===== src/rtl/inst_fetch_unit_pkg.sv =====
// Shared fetch-side definitions: state encoding and instruction size.
// Kept generic so the data-side requester can reuse the same encoding.
package inst_fetch_unit_pkg;

  localparam int INST_BYTES = 4;

  typedef logic [1:0] fetch_state_t;

  localparam fetch_state_t ST_FETCH = 2'd0;
  localparam fetch_state_t ST_WAIT  = 2'd1;
  localparam fetch_state_t ST_VALID = 2'd2;
  localparam fetch_state_t ST_HALT  = 2'd3;

endpackage


===== src/rtl/fetch_timer.sv =====
// Clearable wait counter; expire flags the cycle whose increment
// brings the count up to TIMEOUT_CYCLES.
module fetch_timer #(
  parameter  int TIMEOUT_CYCLES = 15,
  localparam int CNT_W          = $clog2(TIMEOUT_CYCLES + 1)
) (
  input  logic clk,
  input  logic reset,
  input  logic clear,
  input  logic enable,
  output logic expire
);

  localparam logic [CNT_W-1:0] LAST = CNT_W'(TIMEOUT_CYCLES - 1);

  logic [CNT_W-1:0] count;

  always_ff @(posedge clk) begin
    if (reset || clear)
      count <= '0;
    else if (enable)
      count <= count + CNT_W'(1);
  end

  assign expire = enable && (count == LAST);

endmodule


===== src/rtl/inst_fetch_unit.sv =====
// Single-outstanding instruction fetcher: FETCH -> WAIT -> VALID loop,
// redirect support, sticky error with HALT on timeout or misaligned target.
module inst_fetch_unit
  import inst_fetch_unit_pkg::*;
#(
  parameter logic [31:0] RESET_PC       = 32'h0000_0000,
  parameter int          TIMEOUT_CYCLES = 15
) (
  input  logic        clk,
  input  logic        reset,
  output logic [31:0] mem_address,
  input  logic [31:0] mem_read_data,
  input  logic        mem_ready,
  input  logic        redirect_valid,
  input  logic [31:0] redirect_pc,
  input  logic        inst_accept,
  output logic [31:0] inst_out,
  output logic [31:0] pc_out,
  output logic        inst_valid,
  output logic        fetch_error
);

  fetch_state_t state;
  logic [31:0]  pc;
  logic [31:0]  pc_next;
  logic         misaligned;
  logic         expire;

  assign pc_next    = pc + 32'(INST_BYTES);
  assign misaligned = redirect_pc[1:0] != 2'b00;

  fetch_timer #(.TIMEOUT_CYCLES(TIMEOUT_CYCLES)) u_timer (
    .clk    (clk),
    .reset  (reset),
    .clear  (state == ST_FETCH),
    .enable (state == ST_WAIT),
    .expire (expire)
  );

  // mem_address is only written on transitions into FETCH, so it stays
  // frozen through WAIT/VALID and holds its last value in HALT.
  always_ff @(posedge clk) begin
    if (reset) begin
      state       <= ST_FETCH;
      pc          <= RESET_PC;
      mem_address <= RESET_PC;
      inst_out    <= '0;
      pc_out      <= RESET_PC;
      inst_valid  <= 1'b0;
      fetch_error <= 1'b0;
    end else if (state != ST_HALT && redirect_valid) begin
      inst_valid <= 1'b0;
      if (misaligned) begin
        fetch_error <= 1'b1;
        state       <= ST_HALT;
      end else begin
        pc          <= redirect_pc;
        mem_address <= redirect_pc;
        state       <= ST_FETCH;
      end
    end else begin
      case (state)
        ST_FETCH: state <= ST_WAIT;
        ST_WAIT: begin
          if (mem_ready) begin
            inst_out   <= mem_read_data;
            pc_out     <= pc;
            inst_valid <= 1'b1;
            state      <= ST_VALID;
          end else if (expire) begin
            fetch_error <= 1'b1;
            state       <= ST_HALT;
          end
        end
        ST_VALID: begin
          if (inst_accept) begin
            inst_valid  <= 1'b0;
            pc          <= pc_next;
            mem_address <= pc_next;
            state       <= ST_FETCH;
          end
        end
        default: ;
      endcase
    end
  end

endmodule


===== config.mk =====
export PLATFORM = ihp-sg13g2
export DESIGN_NAME = inst_fetch_unit
export DESIGN_NICKNAME = d
export VERILOG_FILES = /design/src/rtl/inst_fetch_unit_pkg.sv /design/src/rtl/fetch_timer.sv /design/src/rtl/inst_fetch_unit.sv
export SDC_FILE = /design/constraint.sdc
export NUM_CORES = 1
export LEC_CHECK = 0
export BUFFER_PORTS_ARGS = -buffer_cell sg13g2_buf_2
export CORE_UTILIZATION = 57
export DETAILED_ROUTE_END_ITERATION = 8
export GPL_TIMING_DRIVEN = 1
export PLACE_DENSITY = 0.87
export SKIP_LAST_GASP = 1
export SLEW_MARGIN = 30
export SYNTH_ARGS = -nofsm -noshare
export SYNTH_HDL_FRONTEND = slang
export SYNTH_HIERARCHICAL = 1
export SYNTH_SLANG_ARGS = --single-unit

===== constraint.sdc =====
create_clock -name clk -period 3.5 [get_ports clk]
set_input_delay 0.7 -clock clk [delete_from_list [all_inputs] [get_ports clk]]
set_output_delay 0.7 -clock clk [all_outputs]
set_load 0.01 [all_outputs]

==> results_dict.tcl <==
set metrics [dict create \
    status "complete, but fails checks" \
    violations "max-fanout violations" \
    drv_fanout 1 \
    place_area_sq_um 11900 \
    fp.dieW_um 166 \
    grt_max_degree 17 \
    crit_required_ps 3710 \
    ir_drop_mv 3.73 \
    grt_first_pass_wirelength_um 35500 \
    grt_use_metal4_pct 0.475 \
    pin_count 167 \
    finalCriticalPeriod_ps 1910 \
    crit_arrival_ps 2130 \
    nWellTaps 0 \
    antenna_left 0 \
    drv_cap 0 \
    fin_crit_sh_pct 54.6 \
    switching_power_mw 0.427 \
    hold_buffers 0 \
    yosysWarnings 4 \
    wirelength_um 22800 \
    netlist_instances 631 \
    synth_seq_cells 104 \
    syn_area_sq_um 9840 \
    firstDrtPassIters 4 \
    grt_usage_pct 11.0 \
    worstSkewPairLatency_ps 340 \
    gp_congestion 0.571 \
    synth_top_area_share_pct 51.8 \
    path_class "in2reg" \
    critPathMaxFanout 8 \
    fin_area_sq_um 12400 \
    crit_chain "buf_2, buf_1, inv_1, o21ai_1, nand2_1, buf_1, buf_1, nor4_1, nor3_1" \
    hold_violations 0 \
    dp_hpwl_um 18500 \
    start_kind "input port" \
    ys_top_cells_by_count "nand2_1, dfrbpq_1, a21oi_1" \
    drive_gt1_share_pct 20.3 \
    diodes 0 \
    cpPeakStageDelay_ps 290 \
    grt_overflow 0 \
    switching_share_pct 17.1 \
    clkSinkCount 104 \
    utilization_pct 73.4 \
    whs_ps 298 \
    h-tree-depth 4 \
    nFillCells 795 \
    crit_buf_inv 5 \
    synth_largest_area_cell "dfrbpq_1" \
    syn2layout_area_growth_pct 25.6 \
    drtIter0Drc 464 \
    die_area_sq_um 27700 \
    fin_tns_setup_ps 0 \
    worst_pin_slew_ps 331 \
    synth_cell_types 32 \
    rsz0062_at_grt "false" \
    metal2_usage_pct 30.1 \
    p_per_area_nw_per_um2 201 \
    slew-limit-headroom_pct 86.8 \
    antenna_found_initial 0 \
    synth_area_leaders "dfrbpq_1, nand2_1, a21oi_1" \
    total_power_mw 2.49 \
    numCtsBuffers 17 \
    cts_resized 0 \
    final_nets 984 \
    fmax_mhz 523 \
    cp_top_family "buffers and inverters" \
    syn_area_per_cell_sq_um 15.6 \
    grt_util_metal3_pct 15.5 \
    synth_ff_type "dfrbpq_1" \
    start_util_pct 58.4 \
    synthMostInstantiatedCell "nand2_1" \
    io_buffers 166 \
    viasPerCell 5.79 \
    internal_power_mw 2.06 \
    skew_ps 3.94 \
    grt_busiest_layer "Metal2" \
    root_buffer "buf_4" \
    cts.path.max_buffers 2 \
    grt_pass1_vias 5222 \
    chipHeight_um 166 \
    rows 34 \
    setup_viol 0 \
    drcViolationCount 0 \
    wl_per_cell_um 24.7 \
    vias 5333 \
    cts_tree "built" \
    core_area_sq_um 16800 \
    clockPowerShare_pct 26.0 \
    crit_top_cell "buf_1" \
    leakagePower_nw 344 \
    post-cts-setup-buffers 0 \
    critPathSlowestCell "o21ai_1" \
    seq_power_share_pct 66.8 \
    end_kind "register" \
    yosysSeqAreaShare_pct 51.8 \
    p_comb_share_pct 7.2 \
    finalMaxSlewViolations 0 \
    hold_path.class "reg2reg" \
    path_clk_slew_ps 40 \
]
-- path summary, 6_finish.rpt --
path	from	to	slack, ps	cells past startpoint
max	redirect_valid	pc[15]	1590	9
min reg2reg	inst_out[21]	inst_out[21]	300	2
max reg2reg	state[1]	inst_out[3]	1750	9
min	inst_out[21]	inst_out[21]	300	2
-- per-stage QoR --
| stage | setup slack [ps] | cells |
|---|---|---|
| 6_report | 1590 | 921 |
| 5_1_grt | 1470 | 921 |
| 4_1_cts | 1640 | 921 |
| 3_5_place_dp | 1290 | 896 |
| 3_3_place_gp | 1430 | 896 |
| 2_1_floorplan | 1910 | 733 |
-- kinds of logic (layout without fill, tap and decap cells) --
logic type,after synthesis,in the layout,synth area share (%)
mux,4,4,0.738
other cells,2,104,0.148
compound gates,167,167,16.5
xor+xnor,4,4,0.590
simple gates,278,278,23.8
flops,104,104,51.8
buf+inv,72,260,6.47
-- cell type report --
type / instances / area (sq um) / area share (%)
flip-flops and latches: 104 / 5090 / 41.2
multi-input cells: 453 / 4090 / 33.1
repair buffers: 221 / 1910 / 15.4
tie cells: 104 / 755 / 6.11
clock buffers: 17 / 392 / 3.17
inverters: 14 / 76.2 / 0.617
clock inverters: 8 / 43.5 / 0.352
-- worst reg2reg max path: cells and delay by family, from the launching register on --
family,cells,stage delay [ps]
AOI/OAI and AO/OA,1,70
buffers and inverters,4,750
and+or+nand+nor,4,580
DFF,1,230
-- flip-flops by register name (all words and copies together) (netlist names) --
name and flops:
fetch_error 1, inst_out 32, inst_valid 1, pc 32, pc_out 32, state 2
u_timer/count 4
-- power by group through the flow --
stage	combinational [mW]	clock [mW]	sequential (mW)
detailed placement	0.176	0	1.68
global route	0.200	0.701	1.67
CTS	0.177	0.658	1.66
floorplan	0.103	0	1.68
finish	0.180	0.647	1.66
global placement	0.170	0	1.68
-- layer usage --
layer	part of all wire [%]	wire length, um
Metal5	0.13	29
Metal4	5.9	1350
Metal3	40	9220
Metal2	53	12200
-- placed cells by master (no fill, tap or decap), drive strengths merged, types with 2 or more instances in the layout --
cell	n
a21o	14
a21oi	100
a221oi	8
a22oi	7
and2	21
and3	2
and4	7
buf	238
dfrbpq	104
inv	22
mux2	4
nand2	149
nand2b	7
nand3	17
nand3b	3
nand4	17
nor2	26
nor2b	3
nor3	16
nor4	6
o21ai	38
or2	3
tiehi	104
xor2	3
No activity file was read; power rests on OpenSTA's default activity.
